### config.mk
export PLATFORM = ihp-sg13g2
export DESIGN_NAME = calc_sequencer
export DESIGN_NICKNAME = d
export VERILOG_FILES = /design/src/rtl/calc_sequencer.sv
export SDC_FILE = /design/constraint.sdc
export NUM_CORES = 1
export LEC_CHECK = 0
export BUFFER_PORTS_ARGS = -buffer_cell sg13g2_buf_2
export CAP_MARGIN = 10
export CORE_ASPECT_RATIO = 1.4
export CORE_MARGIN = 24
export CORE_UTILIZATION = 35
export DETAILED_ROUTE_END_ITERATION = 6
export HOLD_SLACK_MARGIN = 0.1
export PLACE_DENSITY = 0.58
export SYNTH_ARGS = -nofsm -noshare
export SYNTH_HDL_FRONTEND = slang
export SYNTH_SLANG_ARGS = --single-unit
### constraint.sdc
create_clock -name clk -period 1.4 [get_ports clk]
set_clock_uncertainty 0.05 [all_clocks]
set_input_delay 0.42 -clock clk [delete_from_list [all_inputs] [get_ports clk]]
set_output_delay 0.42 -clock clk [all_outputs]
set_load 0.01 [all_outputs]
### src/rtl/calc_sequencer.sv
// Keypad sequencer for the two-operand decimal arithmetic unit: collects operands
// and operator, pulses the unit enable for a settle window, then captures its total.
module calc_sequencer #(
   parameter int SETTLE_CYCLES = 1,
   parameter int RESULT_W      = 14
) (
   input  logic                clk,
   input  logic                reset,
   input  logic [5:0]          key,
   input  logic                key_valid,
   output logic [5:0]          num000,
   output logic [5:0]          num001,
   output logic [5:0]          num011,
   output logic [5:0]          num100,
   output logic [5:0]          arithmetic,
   output logic                math_enable,
   input  logic [RESULT_W-1:0] math_total,
   output logic [RESULT_W-1:0] result,
   output logic                result_valid,
   output logic                negative,
   output logic                error,
   output logic                busy
);

   typedef enum logic [2:0] {
      A_ENTRY = 3'd0,
      OP_WAIT = 3'd1,
      B_ENTRY = 3'd2,
      CALC    = 3'd3,
      DONE    = 3'd4,
      ERR     = 3'd5
   } state_t;

   localparam logic [5:0] K_CLEAR = 6'd10;
   localparam logic [5:0] K_SUB   = 6'd12;
   localparam logic [5:0] K_DIV   = 6'd14;
   localparam logic [5:0] K_EQ    = 6'd15;
   localparam logic [3:0] LAST    = 4'(SETTLE_CYCLES - 1);

   function automatic logic [6:0] operand_val(input logic [3:0] tens, input logic [3:0] ones);
      return 7'(tens) * 7'd10 + 7'(ones);
   endfunction

   state_t                state_q, state_d;
   logic [3:0]            a_tens_q, a_tens_d, a_ones_q, a_ones_d;
   logic [3:0]            b_tens_q, b_tens_d, b_ones_q, b_ones_d;
   logic [1:0]            a_cnt_q, a_cnt_d, b_cnt_q, b_cnt_d;
   logic [5:0]            op_q, op_d;
   logic [3:0]            cnt_q, cnt_d;
   logic [RESULT_W-1:0]   result_q, result_d;
   logic                  rvld_q, rvld_d, neg_q, neg_d, err_q, err_d;

   logic       is_digit, is_clear, is_op, is_eq;
   logic [6:0] a_val, b_val;

   assign is_digit = key_valid && (key < 6'd10);
   assign is_clear = key_valid && (key == K_CLEAR);
   assign is_op    = key_valid && (key >= 6'd11) && (key <= 6'd14);
   assign is_eq    = key_valid && (key == K_EQ);
   assign a_val    = operand_val(a_tens_q, a_ones_q);
   assign b_val    = operand_val(b_tens_q, b_ones_q);

   always_comb begin
      state_d  = state_q;
      a_tens_d = a_tens_q;
      a_ones_d = a_ones_q;
      b_tens_d = b_tens_q;
      b_ones_d = b_ones_q;
      a_cnt_d  = a_cnt_q;
      b_cnt_d  = b_cnt_q;
      op_d     = op_q;
      cnt_d    = cnt_q;
      result_d = result_q;
      rvld_d   = rvld_q;
      neg_d    = neg_q;
      err_d    = err_q;

      case (state_q)
         A_ENTRY: begin
            if (is_digit && (a_cnt_q != 2'd2)) begin
               a_tens_d = a_ones_q;
               a_ones_d = key[3:0];
               a_cnt_d  = a_cnt_q + 2'd1;
            end
            if (is_op && (a_cnt_q != 2'd0)) begin
               op_d    = key;
               state_d = B_ENTRY;
            end
         end
         B_ENTRY: begin
            if (is_digit && (b_cnt_q != 2'd2)) begin
               b_tens_d = b_ones_q;
               b_ones_d = key[3:0];
               b_cnt_d  = b_cnt_q + 2'd1;
            end
            if (is_op) begin
               op_d = key;
            end
            if (is_eq && (b_cnt_q != 2'd0)) begin
               if ((op_q == K_DIV) && (b_val == 7'd0)) begin
                  err_d   = 1'b1;
                  state_d = ERR;
               end else begin
                  neg_d   = (op_q == K_SUB) && (a_val < b_val);
                  cnt_d   = 4'd0;
                  state_d = CALC;
               end
            end
         end
         CALC: begin
            if (cnt_q == LAST) begin
               result_d = math_total;
               rvld_d   = 1'b1;
               state_d  = DONE;
            end else begin
               cnt_d = cnt_q + 4'd1;
            end
         end
         DONE, ERR: begin
            // A new digit starts a fresh calculation with that digit as operand A.
            if (is_digit) begin
               a_tens_d = 4'd0;
               a_ones_d = key[3:0];
               a_cnt_d  = 2'd1;
               b_tens_d = 4'd0;
               b_ones_d = 4'd0;
               b_cnt_d  = 2'd0;
               neg_d    = 1'b0;
               rvld_d   = 1'b0;
               err_d    = 1'b0;
               state_d  = A_ENTRY;
            end
         end
         default: state_d = A_ENTRY;
      endcase

      if (is_clear) begin
         a_tens_d = 4'd0;
         a_ones_d = 4'd0;
         b_tens_d = 4'd0;
         b_ones_d = 4'd0;
         a_cnt_d  = 2'd0;
         b_cnt_d  = 2'd0;
         op_d     = 6'd0;
         cnt_d    = 4'd0;
         result_d = '0;
         rvld_d   = 1'b0;
         neg_d    = 1'b0;
         err_d    = 1'b0;
         state_d  = A_ENTRY;
      end
   end

   always_ff @(posedge clk or posedge reset) begin
      if (reset) begin
         state_q  <= A_ENTRY;
         a_tens_q <= 4'd0;
         a_ones_q <= 4'd0;
         b_tens_q <= 4'd0;
         b_ones_q <= 4'd0;
         a_cnt_q  <= 2'd0;
         b_cnt_q  <= 2'd0;
         op_q     <= 6'd0;
         cnt_q    <= 4'd0;
         result_q <= '0;
         rvld_q   <= 1'b0;
         neg_q    <= 1'b0;
         err_q    <= 1'b0;
      end else begin
         state_q  <= state_d;
         a_tens_q <= a_tens_d;
         a_ones_q <= a_ones_d;
         b_tens_q <= b_tens_d;
         b_ones_q <= b_ones_d;
         a_cnt_q  <= a_cnt_d;
         b_cnt_q  <= b_cnt_d;
         op_q     <= op_d;
         cnt_q    <= cnt_d;
         result_q <= result_d;
         rvld_q   <= rvld_d;
         neg_q    <= neg_d;
         err_q    <= err_d;
      end
   end

   assign num000       = {2'b00, a_tens_q};
   assign num001       = {2'b00, a_ones_q};
   assign num011       = {2'b00, b_tens_q};
   assign num100       = {2'b00, b_ones_q};
   assign arithmetic   = op_q;
   assign math_enable  = (state_q == CALC);
   assign busy         = (state_q == CALC);
   assign result       = result_q;
   assign result_valid = rvld_q;
   assign negative     = neg_q;
   assign error        = err_q;

endmodule
==> out/metrics.csv, run 1 <==
stage;metric;value;unit
logic_synthesis;Synth Register Bits;50;
sta;Slew Viols, Final;0;
logic_synthesis;mux contribution to synthesized area;0.0288;
sta;worst setup margin;-0.0393;ns
place;hpwl dp;11.0;mm
layout;final core occ;0.465;
routing;vias;3204;
sta;fin crit share;1.03;
layout;share of layout cells above drive strength 1;0.223;
routing;vias per inst;5.67;
sta;fmax;695;MHz
pwr;Pleak;0.560;uW
floorplanning;Starting Density;0.357;
cts;total CTS buffers;9;
pwr;PD cells;980;nW/um^2
logic_synthesis;sequential share of the synthesized area;0.432;
logic_synthesis;synth unique cells;35;
cts;latest clock arrival within the worst-skew pair;0.17;ns
status;status;finished, violations left;
layout;layout net count;584;
floorplanning;Vert. Die Dim;199;microns
cts;clk sink count;50;
sta;Slew headroom;0.885;
pwr;Peak VDD IR;10.6;mV
pwr;Final Total Pwr;7220;uW
logic_synthesis;combinational family with the most area after synthesis;simple AND/OR/NAND/NOR gates;
layout;final cell count without fillers;565;
cts;root buffer cell;buf_8;
logic_synthesis;Yosys top cell by area;dfrbpq_1;
worst_hold_path;min-delay src;result[0]$_DFFE_PP0P_;
place;RePlAce Congestion;0.545;
floorplanning;Die ar.;30900;sq um
cts;CTS Buffer Depth;2;
logic_synthesis;simple-gate area share of the yosys netlist;0.263;
run;Max Cap Viol;0;
global_route;pin count of the biggest net entering global routing;9;
floorplanning;# IOs;72;
layout;area delta synth->final;30.1;%
floorplanning;# rows;39;
setup_path;Critical Path Fanout Max;7;
floorplanning;tap cells;0;
cts;clk slew on worst S/H paths;0.03;ns
global_route;vias in the first global route;3053;
logic_synthesis;compound-gate portion of the synthesized area;0.164;
global_route;GRT Total Usage;0.0601;
logic_synthesis;Area contributors post-synth;dfrbpq_1 (43%), nand2_1 (8.7%), a21oi_1 (6.1%), o21ai_1 (5.4%), mux2_1 (2.9%);
setup_path;Worst setup SP type;flip-flop;
setup_path;worst r2r path cells;9;
cts;CTS tree;done;
sta;endpoints failing hold;0;
global_route;total grt overflow;0;
logic_synthesis;synthesized area;5660;sq um
routing;Antenna Nets Post-Route;0;
layout;n_diodes;0;
sta;max-fanout violation count;0;
cts;H-tree level count;3;
routing;Remaining DRCs;0;
floorplanning;Core ar.;15900;sq um
global_route;first-pass GRT wire length;20.8;mm
routing;TritonRoute pass-1 iters;4;
setup_path;Crit. Startpoint;b_tens_q[1]$_DFFE_PP0P_;
place;# placed instances;540;
worst_hold_path;hold depth;2;
sta;final setup vio count;6;
routing;Initial DRC Count;175;
sta;slew of the pin with the lowest slew margin;0.287;ns
sta;RSZ-0062 raised after global routing;true;
floorplanning;die outline width;156;microns
logic_synthesis;Syn Inst Count;395;
worst_hold_path;worst hold path type;flip-flop to flip-flop;
global_route;initial antenna violation count;0;
setup_path;Arr. time, crit path;1.45;ns
logic_synthesis;area share of the largest cell type after synthesis;0.432;
logic_synthesis;top_reg_cell synth;dfrbpq_1;
setup_path;crit end category;flip-flop;
place;I/O Buffers;63;
routing;total routed wirelength;13.5;mm
setup_path;CP required;1.41;ns
status;failing checks;negative setup slack;
setup_path;Setup Crit Path Kind;flip-flop to flip-flop;
logic_synthesis;post-synthesis xor/xnor area fraction;0.0436;
layout;most common cell after layout, fill and taps aside;buf_1;
logic_synthesis;Ys Warns;1;
routing;Avg WL per Cell;24.0;microns
sta;min Tclk post-route;1.44;ns
logic_synthesis;Mean Syn Cell Area;14.3;sq um
setup_path;R2R Path Start;b_tens_q[1]$_DFFE_PP0P_;
layout;most frequent cells in the layout;buf_1 (86), buf_2 (81), nand2_1 (66);
==> flip-flops by register name, indices dropped and copies added, names as in the netlist <==
name	count
result	14
b_cnt_q	2
negative	1
result_valid	1
a_tens_q	4
cnt_q	4
arithmetic	6
state_q	3
a_ones_q	4
b_ones_q	4
b_tens_q	4
a_cnt_q	2
error	1
==> critical path: stages (launching register included) <==
cell and delay, ns:
dfrbpq_2 0.21, buf_1 0.09, buf_2 0.12, xnor2_1 0.11
xnor2_1 0.13, nor3_1 0.17, o21ai_1 0.10, and3_1 0.10
o21ai_1 0.12, a21o_1 0.13
==> cell families (layout without fill, tap and decap cells) <==
family                 Yosys count  in the layout
AND/OR/NAND/NOR                171            171
AO/OA/AOI/OAI                   95             95
buffers and inverters           52            215
flip-flops                      50             50
XOR/XNOR                        17             17
multiplexers                     9              9
other                            1              8
==> synthesized netlist by cell type (7+ instances only) <==
library cell,number
o21ai_1,34
nand2_1,68
nand3_1,16
dfrbpq_1,50
a21oi_1,38
mux2_1,9
nor2_1,20
xnor2_1,11
nand2b_1,7
buf_2,7
buf_1,21
and2_1,14
nor3_1,7
inv_1,21
nand4_1,7
a22oi_1,12
a21o_1,9
==> worst paths after layout <==
path,end,slack [ns]
max in group asynchronous,error$_DFFE_PP0P_,0.52
max reg2reg,negative$_DFFE_PP0P_,-0.04
min,result[0]$_DFFE_PP0P_,0.24
max,negative$_DFFE_PP0P_,-0.04
min reg2reg,result[0]$_DFFE_PP0P_,0.24
min in group asynchronous,arithmetic[1]$_DFFE_PP0P_,0.48
==> power breakdown <==
group	internal [uW]	switching, uW
registers	2800	343
clock network	486	359
logic	1530	1700
total	4820	2400
==> per-layer routing <==
metal   share of wire  wire (microns)  global-route usage  vias up
Metal1              -               -                   -     1707
Metal2           0.61            8290               0.179     1410
Metal3           0.35            4700              0.0734       84
Metal4          0.038             514            0.000591        3
Metal5         0.0024              33                   0        -
==> stage by stage <==
stage / setup WS, ns / setup TNS (ns) / hold slack, ns / cell area (sq um)
floorplan: -0.121 / -0.607 / 0.221 / 5760
global placement: -0.206 / -5.71 / 0.233 / 6930
detailed placement: -0.226 / -6.36 / 0.234 / 6930
CTS: -0.0174 / -0.0473 / 0.244 / 7240
global route: -0.142 / -0.982 / 0.255 / 7370
finish: -0.0393 / -0.166 / 0.242 / 7370
==> area by class of cell <==
| type | instances | area [sq um] |
|---|---|---|
| multi-input combinational | 292 | 2880 |
| fill | 1016 | 8480 |
| sequential | 50 | 2460 |
| tie | 8 | 58.1 |
| clock buffer | 9 | 212 |
| timing repair buffer | 179 | 1610 |
| inverter | 21 | 116 |
| clock inverter | 6 | 32.7 |
==> what timing repair did <==
| item | 4_1_cts | 5_1_grt |
|---|---|---|
| setup buffers | 1 | 11 |
| setup endpoints to repair | 15 | 23 |
| pin swaps | 6 | 14 |
| hold buffers | 0 | 0 |
| gates resized for setup | 14 | 12 |
Note: power is estimated with default switching activity, not from simulation.
==> run 2, diff against run 1 <==
--- a/config.mk
+++ b/config.mk
@@ -5,6 +5,7 @@
 export SDC_FILE = /design/constraint.sdc
 export NUM_CORES = 1
 export LEC_CHECK = 0
+export ABC_AREA = 1
 export BUFFER_PORTS_ARGS = -buffer_cell sg13g2_buf_2
 export CAP_MARGIN = 10
 export CORE_ASPECT_RATIO = 1.4
@@ -12,7 +13,7 @@
 export CORE_UTILIZATION = 35
 export DETAILED_ROUTE_END_ITERATION = 6
 export HOLD_SLACK_MARGIN = 0.1
-export PLACE_DENSITY = 0.58
+export PLACE_DENSITY = 0.59
 export SYNTH_ARGS = -nofsm -noshare
 export SYNTH_HDL_FRONTEND = slang
 export SYNTH_SLANG_ARGS = --single-unit
==> out/metrics.csv, run 2 <==
stage;metric;value;unit;change
sta;Slew Viols, Final;0;;unchanged
place;RePlAce Congestion;0.497;;-8.7%
cts;clk sink count;50;;unchanged
layout;Largest register FFs;14;;unchanged
floorplanning;Starting Density;0.362;;+0.00446
logic_synthesis;Synth Register Bits;50;;unchanged
logic_synthesis;most frequent cell after synthesis;nand2_1;;
sta;fmax;656;MHz;-5.6%
global_route;total grt overflow;0;;unchanged
sta;min Tclk post-route;1.53;ns;+0.0857 ns
sta;fin crit share;1.09;;+0.0612
setup_path;CP delay by family, top;simple AND/OR/NAND/NOR gates;;
floorplanning;tap cells;0;;unchanged
logic_synthesis;top_reg_cell synth;dfrbpq_1;;
global_route;initial antenna violation count;0;;unchanged
worst_hold_path;WHS Endpoint;result_valid$_DFFE_PP0P_;;
cts;CTS tree;done;;
logic_synthesis;Ys Warns;1;;unchanged
floorplanning;# IOs;72;;unchanged
layout;share of layout cells above drive strength 1;0.249;;+0.0257
layout;most frequent cells in the layout;buf_1 (89), buf_2 (74), nand2_1 (71);;
setup_path;worst r2r path cells;12;;+3
floorplanning;Core ar.;14400;sq um;-9.4%
run;Max Cap Viol;0;;unchanged
layout;area delta synth->final;36.8;%;
worst_hold_path;worst hold path type;flip-flop to flip-flop;;
layout;most common cell after layout, fill and taps aside;buf_1;;
setup_path;slowest cell delay on critical path;0.12;ns;-0.09 ns
global_route;vias in the first global route;2905;;-4.8%
setup_path;reg2reg end;state_q[1]$_DFFE_PP0P_;;
setup_path;CP Buf/Inv Count;6;;+4
global_route;pin count of the biggest net entering global routing;9;;unchanged
place;I/O Buffers;63;;unchanged
logic_synthesis;Syn Inst Count;384;;-2.8%
logic_synthesis;synthesized area;5200;sq um;-8.2%
logic_synthesis;Yosys top cell by area;dfrbpq_1;;
setup_path;Arr. time, crit path;1.52;ns;+0.07 ns
routing;vias per inst;5.20;;-8.3%
routing;TritonRoute pass-1 iters;4;;unchanged
cts;H-tree level count;3;;unchanged
sta;max-fanout violation count;0;;unchanged
routing;Remaining DRCs;0;;unchanged
floorplanning;# rows;37;;-5.1%
logic_synthesis;Mean Syn Cell Area;13.5;sq um;-5.6%
layout;filler instances;917;;-9.7%
setup_path;CP most frequent cell;nand3_1;;
cts;clk slew on worst S/H paths;0.03;ns;about the same
worst_hold_path;hold depth;2;;unchanged
place;dpl ws;-0.323;ns;-0.0965 ns
setup_path;CP max stage cell;or2_1;;
status;status;finished, violations left;;
routing;Avg WL per Cell;21.2;microns;-12%
global_route;first-pass GRT wire length;18.2;mm;-13%
global_route;GRT Total Usage;0.0571;;-0.00304
pwr;Pleak;0.484;uW;-13%
setup_path;CP required;1.39;ns;-0.02 ns
routing;Initial DRC Count;105;;-40%
setup_path;CP cell instances;buf_8, or2_1, nor2_2, nand3_1, buf_1, nand3_1, nand2_1, nor2_2, inv_2, nand3_1, inv_2, buf_8, buf_2, o21ai_1;;
place;hpwl dp;9.82;mm;-11%
setup_path;Worst setup SP type;input pin;;
setup_path;Setup Crit Path Kind;input pin to flip-flop;;
cts;post-cts hold buffer count;0;;unchanged
routing;total routed wirelength;12.0;mm;-11%
worst_hold_path;min-delay src;result_valid$_DFFE_PP0P_;;
floorplanning;Die ar.;29000;sq um;-6.0%
cts;latest clock arrival within the worst-skew pair;0.17;ns;about the same
sta;endpoints failing hold;0;;unchanged
floorplanning;die outline width;151;microns;-2.9%
pwr;Peak VDD IR;31.0;mV;+190%
logic_synthesis;area share of the largest cell type after synthesis;0.471;;+0.0388
sta;worst setup margin;-0.125;ns;-0.0857 ns
sta;Slew headroom;0.912;;+0.0266
sta;final setup vio count;36;;+30
sta;slew of the pin with the lowest slew margin;0.221;ns;-0.0667 ns
cts;root buffer cell;buf_8;;
logic_synthesis;Synth top cells by count;nand2_1 (81), inv_1 (57), dfrbpq_1 (50);;
layout;layout net count;586;;+0.34%
routing;Antenna Nets Post-Route;0;;unchanged
logic_synthesis;synth unique cells;27;;-23%
cts;total CTS buffers;9;;unchanged
setup_path;crit end category;flip-flop;;
sta;RSZ-0062 raised after global routing;true;;
status;failing checks;negative setup slack;;
cts;CTS Buffer Depth;2;;unchanged
layout;n_diodes;0;;unchanged
setup_path;R2R Path Start;b_tens_q[0]$_DFFE_PP0P_;;
setup_path;Critical Path Fanout Max;6;;-1
logic_synthesis;Area contributors post-synth;dfrbpq_1 (47%), nand2_1 (11%), o21ai_1 (8.0%), inv_1 (6.0%), a21oi_1 (4.9%);;
pwr;PD cells;1110;nW/um^2;+13%
pwr;Final Total Pwr;7880;uW;+9.0%
routing;vias;2947;;-8.0%
logic_synthesis;sequential share of the synthesized area;0.471;;+0.0388
setup_path;R2R setup slack;-0.02;ns;+0.02 ns
floorplanning;Vert. Die Dim;192;microns;-3.2%
==> run 2: changes by cell type in the layout (fill, tap and decap cells not counted), sizes merged, moves of 4 or more <==
cell	change
nor2	+9
mux2	-9
nand3	+11
or2	-4
a22oi	-11
a21oi	-9
o21ai	+12
a21o	-9
and2	-13
inv	+39
nor3	-5
nand2	+15
and3	-5
==> run 2: cell type report <==
class                           count  area [sq um]  area share
Tie cell                            8          58.1     0.00816
Sequential cell                    50          2450       0.345
Clock buffer                        9           212      0.0298
Timing Repair Buffer              176          1610       0.226
Multi-Input combinational cell    258          2400       0.338
Clock inverter                      6          32.7     0.00459
Inverter                           60           345      0.0485
==> run 2: metal layers <==
metal | vias up | wire length [microns] | track usage
Metal4 | 2 | 508 | 0.00157
Metal1 | 1617 | - | -
Metal3 | 67 | 4730 | 0.0816
Metal2 | 1261 | 6740 | 0.153
Metal5 | - | 27 | 0
==> run 2: metrics by stage <==
step / cells / util / hold WS, ns / TNS, ns / instance area (sq um)
2_1_floorplan: 391 / - / 0.228 / -6.45 / 5270
3_3_place_gp: 537 / 0.455 / 0.222 / -9.45 / 6530
3_5_place_dp: 537 / 0.455 / 0.229 / -10.54 / 6530
4_1_cts: 561 / 0.483 / 0.243 / -1.36 / 6940
5_1_grt: 567 / 0.495 / 0.248 / -5.76 / 7110
6_report: 567 / 0.495 / 0.232 / -2.86 / 7110
==> run 2: cell families (layout without fill, tap and decap cells) <==
kind of cell    count (synthesis)  in the layout  synth area share
buf+inv                        75            251            0.0859
simple gates                  162            162             0.252
xor+xnor                       19             19            0.0531
other cells                     1              8           0.00140
flops                          50             50             0.471
compound gates                 77             77             0.137
==> run 2: power breakdown <==
| part | switching, uW | internal [uW] |
|---|---|---|
| Clock | 351 | 486 |
| Sequential | 282 | 2830 |
| Combinational | 2130 | 1800 |
==> run 2: how the worst max path moves through the flow <==
stage               startpoint                      end  cells after the start
detailed placement      key[5]     negative$_DFFE_PP0P_                     13
finish                  key[5]  a_tens_q[1]$_DFFE_PP0P_                     14
global placement        key[5]     negative$_DFFE_PP0P_                     13
global route            key[5]  a_tens_q[1]$_DFFE_PP0P_                     14
floorplan               key[5]  b_ones_q[1]$_DFFE_PP0P_                     10
CTS                     key[5]     cnt_q[0]$_DFFE_PP0P_                     12
==> run 2: timing repair <==
action                                  CTS  global route
endpoints found under the setup margin   28            52
pin swaps                                 8            15
resized for setup                        20            29
setup buffers                             9            10
==> run 2: worst min-delay path: stages (launching register included) <==
cell	delay, ns
dfrbpq_1	0.18
a21oi_2	0.04
a21oi_1	0.03
==> run 3, diff against run 2 <==
--- a/config.mk
+++ b/config.mk
@@ -13,7 +13,8 @@
 export CORE_UTILIZATION = 35
 export DETAILED_ROUTE_END_ITERATION = 6
 export HOLD_SLACK_MARGIN = 0.1
-export PLACE_DENSITY = 0.59
+export MAX_ROUTING_LAYER = Metal4
+export PLACE_DENSITY = 0.57
 export SYNTH_ARGS = -nofsm -noshare
 export SYNTH_HDL_FRONTEND = slang
 export SYNTH_SLANG_ARGS = --single-unit
==> constraint.sdc (replaced) <==
create_clock -name clk -period 1.6 [get_ports clk]
set_clock_uncertainty 0.05 [all_clocks]
set_input_delay 0.48 -clock clk [delete_from_list [all_inputs] [get_ports clk]]
set_output_delay 0.48 -clock clk [all_outputs]
set_load 0.01 [all_outputs]
==> out/metrics.csv, run 3 (synthesis results as in run 2) <==
stage;metric;value;unit;change
run;Max Cap Viol;0;;unchanged
pwr;P_sw;2300;uW;-17%
pwr;Final Total Pwr;6560;uW;-17%
sta;max-fanout violation count;0;;unchanged
setup_path;R2R setup slack;0.04;ns;+0.06 ns
global_route;GRT Total Usage;0.0762;;+0.0191
worst_hold_path;worst hold path type;flip-flop to flip-flop;;
sta;slew of the pin with the lowest slew margin;0.214;ns;-0.00682 ns
sta;fmax;621;MHz;
setup_path;CP cell instances;buf_8, or2_1, nor2_2, nand3_1, nor3_2, buf_8, nor2_2, o21ai_1, buf_2, o21ai_1, nor2_2, nand2_1, o21ai_1;;
sta;min Tclk post-route;1.61;ns;
setup_path;Worst setup SP type;input pin;;
pwr;sequential power share;0.420;;+0.025
sta;worst setup margin;-0.0110;ns;+0.114 ns
layout;n_diodes;0;;unchanged
layout;Largest register FFs;14;;unchanged
setup_path;CP required;1.60;ns;+0.21 ns
routing;vias per inst;5.23;;+0.63%
sta;endpoints failing hold;0;;unchanged
floorplanning;die outline width;151;microns;unchanged
floorplanning;Vert. Die Dim;192;microns;unchanged
cts;H-tree level count;3;;unchanged
global_route;first-pass GRT wire length;18.0;mm;-1.2%
cts;CTS Buffer Depth;2;;unchanged
sta;RSZ-0062 raised after global routing;true;;
sta;hold slack;0.234;ns;+0.00160 ns
floorplanning;Core ar.;14400;sq um;unchanged
pwr;PD cells;976;nW/um^2;-12%
setup_path;crit end category;flip-flop;;
global_route;vias in the first global route;2837;;-2.3%
setup_path;Setup Crit Path Kind;input pin to flip-flop;;
routing;vias;2772;;-5.9%
setup_path;Critical Path Fanout Max;6;;unchanged
pwr;Peak VDD IR;26.1;mV;-16%
pwr;Logic pwr share;0.469;;-0.030
routing;TritonRoute pass-1 iters;4;;unchanged
place;I/O Buffers;63;;unchanged
worst_hold_path;hold depth;2;;unchanged
setup_path;CP max stage cell;nor3_2;;
floorplanning;Die ar.;29000;sq um;unchanged
floorplanning;# rows;37;;unchanged
cts;total CTS buffers;9;;unchanged
sta;fin crit share;1.01;;
pwr;Pleak;0.517;uW;+6.7%
place;RePlAce Congestion;0.625;;+26%
place;hpwl dp;9.56;mm;-2.6%
routing;DR WL Metal3;4.76;mm;+0.63%
cts;clk sink count;50;;unchanged
layout;share of layout cells above drive strength 1;0.242;;-0.00717
setup_path;worst r2r path cells;12;;unchanged
cts;root buffer cell;buf_8;;
layout;layout net count;549;;-6.3%
routing;Top Metal Used;Metal4;;
sta;Slew headroom;0.915;;+0.00272
routing;Antenna Nets Post-Route;0;;unchanged
routing;total routed wirelength;11.4;mm;-4.7%
layout;most common cell after layout, fill and taps aside;buf_2;;
cts;latest clock arrival within the worst-skew pair;0.17;ns;about the same
routing;Metal4 WL;102;microns;-80%
cts;clk slew on worst S/H paths;0.03;ns;about the same
floorplanning;# IOs;72;;unchanged
pwr;Switching Share;0.351;;about the same
setup_path;slowest cell delay on critical path;0.13;ns;about the same
floorplanning;Starting Density;0.362;;unchanged
global_route;pin count of the biggest net entering global routing;9;;unchanged
routing;Remaining DRCs;0;;unchanged
global_route;total grt overflow;0;;unchanged
global_route;initial antenna violation count;0;;unchanged
cts;post-cts hold buffer count;0;;unchanged
sta;Slew Viols, Final;0;;unchanged
routing;Metal2 wire length;6.58;mm;-2.4%
pwr;Int Pwr;4260;uW;-17%
layout;most frequent cells in the layout;buf_2 (79), nand2_1 (76), inv_1 (60);;
sta;final setup vio count;5;;-86%
routing;Initial DRC Count;109;;+3.8%
layout;area delta synth->final;29.3;%;
floorplanning;tap cells;0;;unchanged
setup_path;Arr. time, crit path;1.61;ns;+0.09 ns
status;status;finished, violations left;;
cts;CTS tree;done;;
pwr;Clock power frac;0.111;;+0.005
routing;Avg WL per Cell;21.6;microns;+1.9%
status;failing checks;negative setup slack;;
-- run 3: cell count changes in the layout (fill, tap and decap cells not counted), sizes merged --
cell	change
buf	-37
-- run 3: final timing paths --
| check | start | end |
|---|---|---|
| max in group asynchronous | reset | b_tens_q[0]$_DFFE_PP0P_ |
| min | result_valid$_DFFE_PP0P_ | result_valid$_DFFE_PP0P_ |
| min in group asynchronous | reset | result[6]$_DFFE_PP0P_ |
| max reg2reg | b_tens_q[0]$_DFFE_PP0P_ | state_q[2]$_DFFE_PP0P_ |
| max | key[4] | cnt_q[0]$_DFFE_PP0P_ |
| min reg2reg | result_valid$_DFFE_PP0P_ | result_valid$_DFFE_PP0P_ |
-- run 3: layout make-up --
| cell class | count | area [sq um] |
|---|---|---|
| tie cells | 8 | 58.1 |
| clock buffers | 9 | 212 |
| repair buffers | 139 | 1270 |
| fillers | 877 | 7640 |
| clock inverters | 6 | 32.7 |
| multi-input cells | 258 | 2360 |
| inverters | 60 | 341 |
| flip-flops and latches | 50 | 2450 |
-- run 3: layer usage --
metal / global-route usage / vias up
Metal5: - / -
Metal4: 0.000944 / 0
Metal3: 0.0838 / 26
Metal2: 0.142 / 1204
Metal1: - / 1542
-- run 3: critical path: cells and delay by family --
| family | cells | cell delay, ns |
|---|---|---|
| buffers and inverters | 3 | 0.29 |
| and+or+nand+nor | 7 | 0.65 |
| AOI/OAI and AO/OA | 3 | 0.18 |
-- run 3: power groups by stage --
stage | logic [uW] | clock network, uW | registers, uW
4_1_cts | 2890 | 746 | 2760
2_1_floorplan | 1740 | 0 | 2780
5_1_grt | 3490 | 794 | 2820
3_5_place_dp | 2860 | 0 | 2770
3_3_place_gp | 2820 | 0 | 2760
6_report | 3080 | 729 | 2750
-- run 3: what timing repair did --
action | CTS | global route
hold endpoints to repair | 0 | 0
pin swaps | 1 | 15
setup endpoints to repair | 1 | 28
setup buffers | 2 | 10
gates resized for setup | 2 | 27
-- run 3: per-stage QoR --
stage / cells / area [sq um] / util / worst slack (ns) / TNS (ns)
floorplan: 391 / 5260 / - / -0.0944 / -1.53
global placement: 504 / 6270 / 0.436 / -0.228 / -2.21
detailed placement: 504 / 6270 / 0.436 / -0.251 / -3.01
CTS: 521 / 6530 / 0.455 / 0.00495 / 0
global route: 530 / 6720 / 0.468 / -0.145 / -2.94
finish: 530 / 6720 / 0.468 / -0.0110 / -0.0297
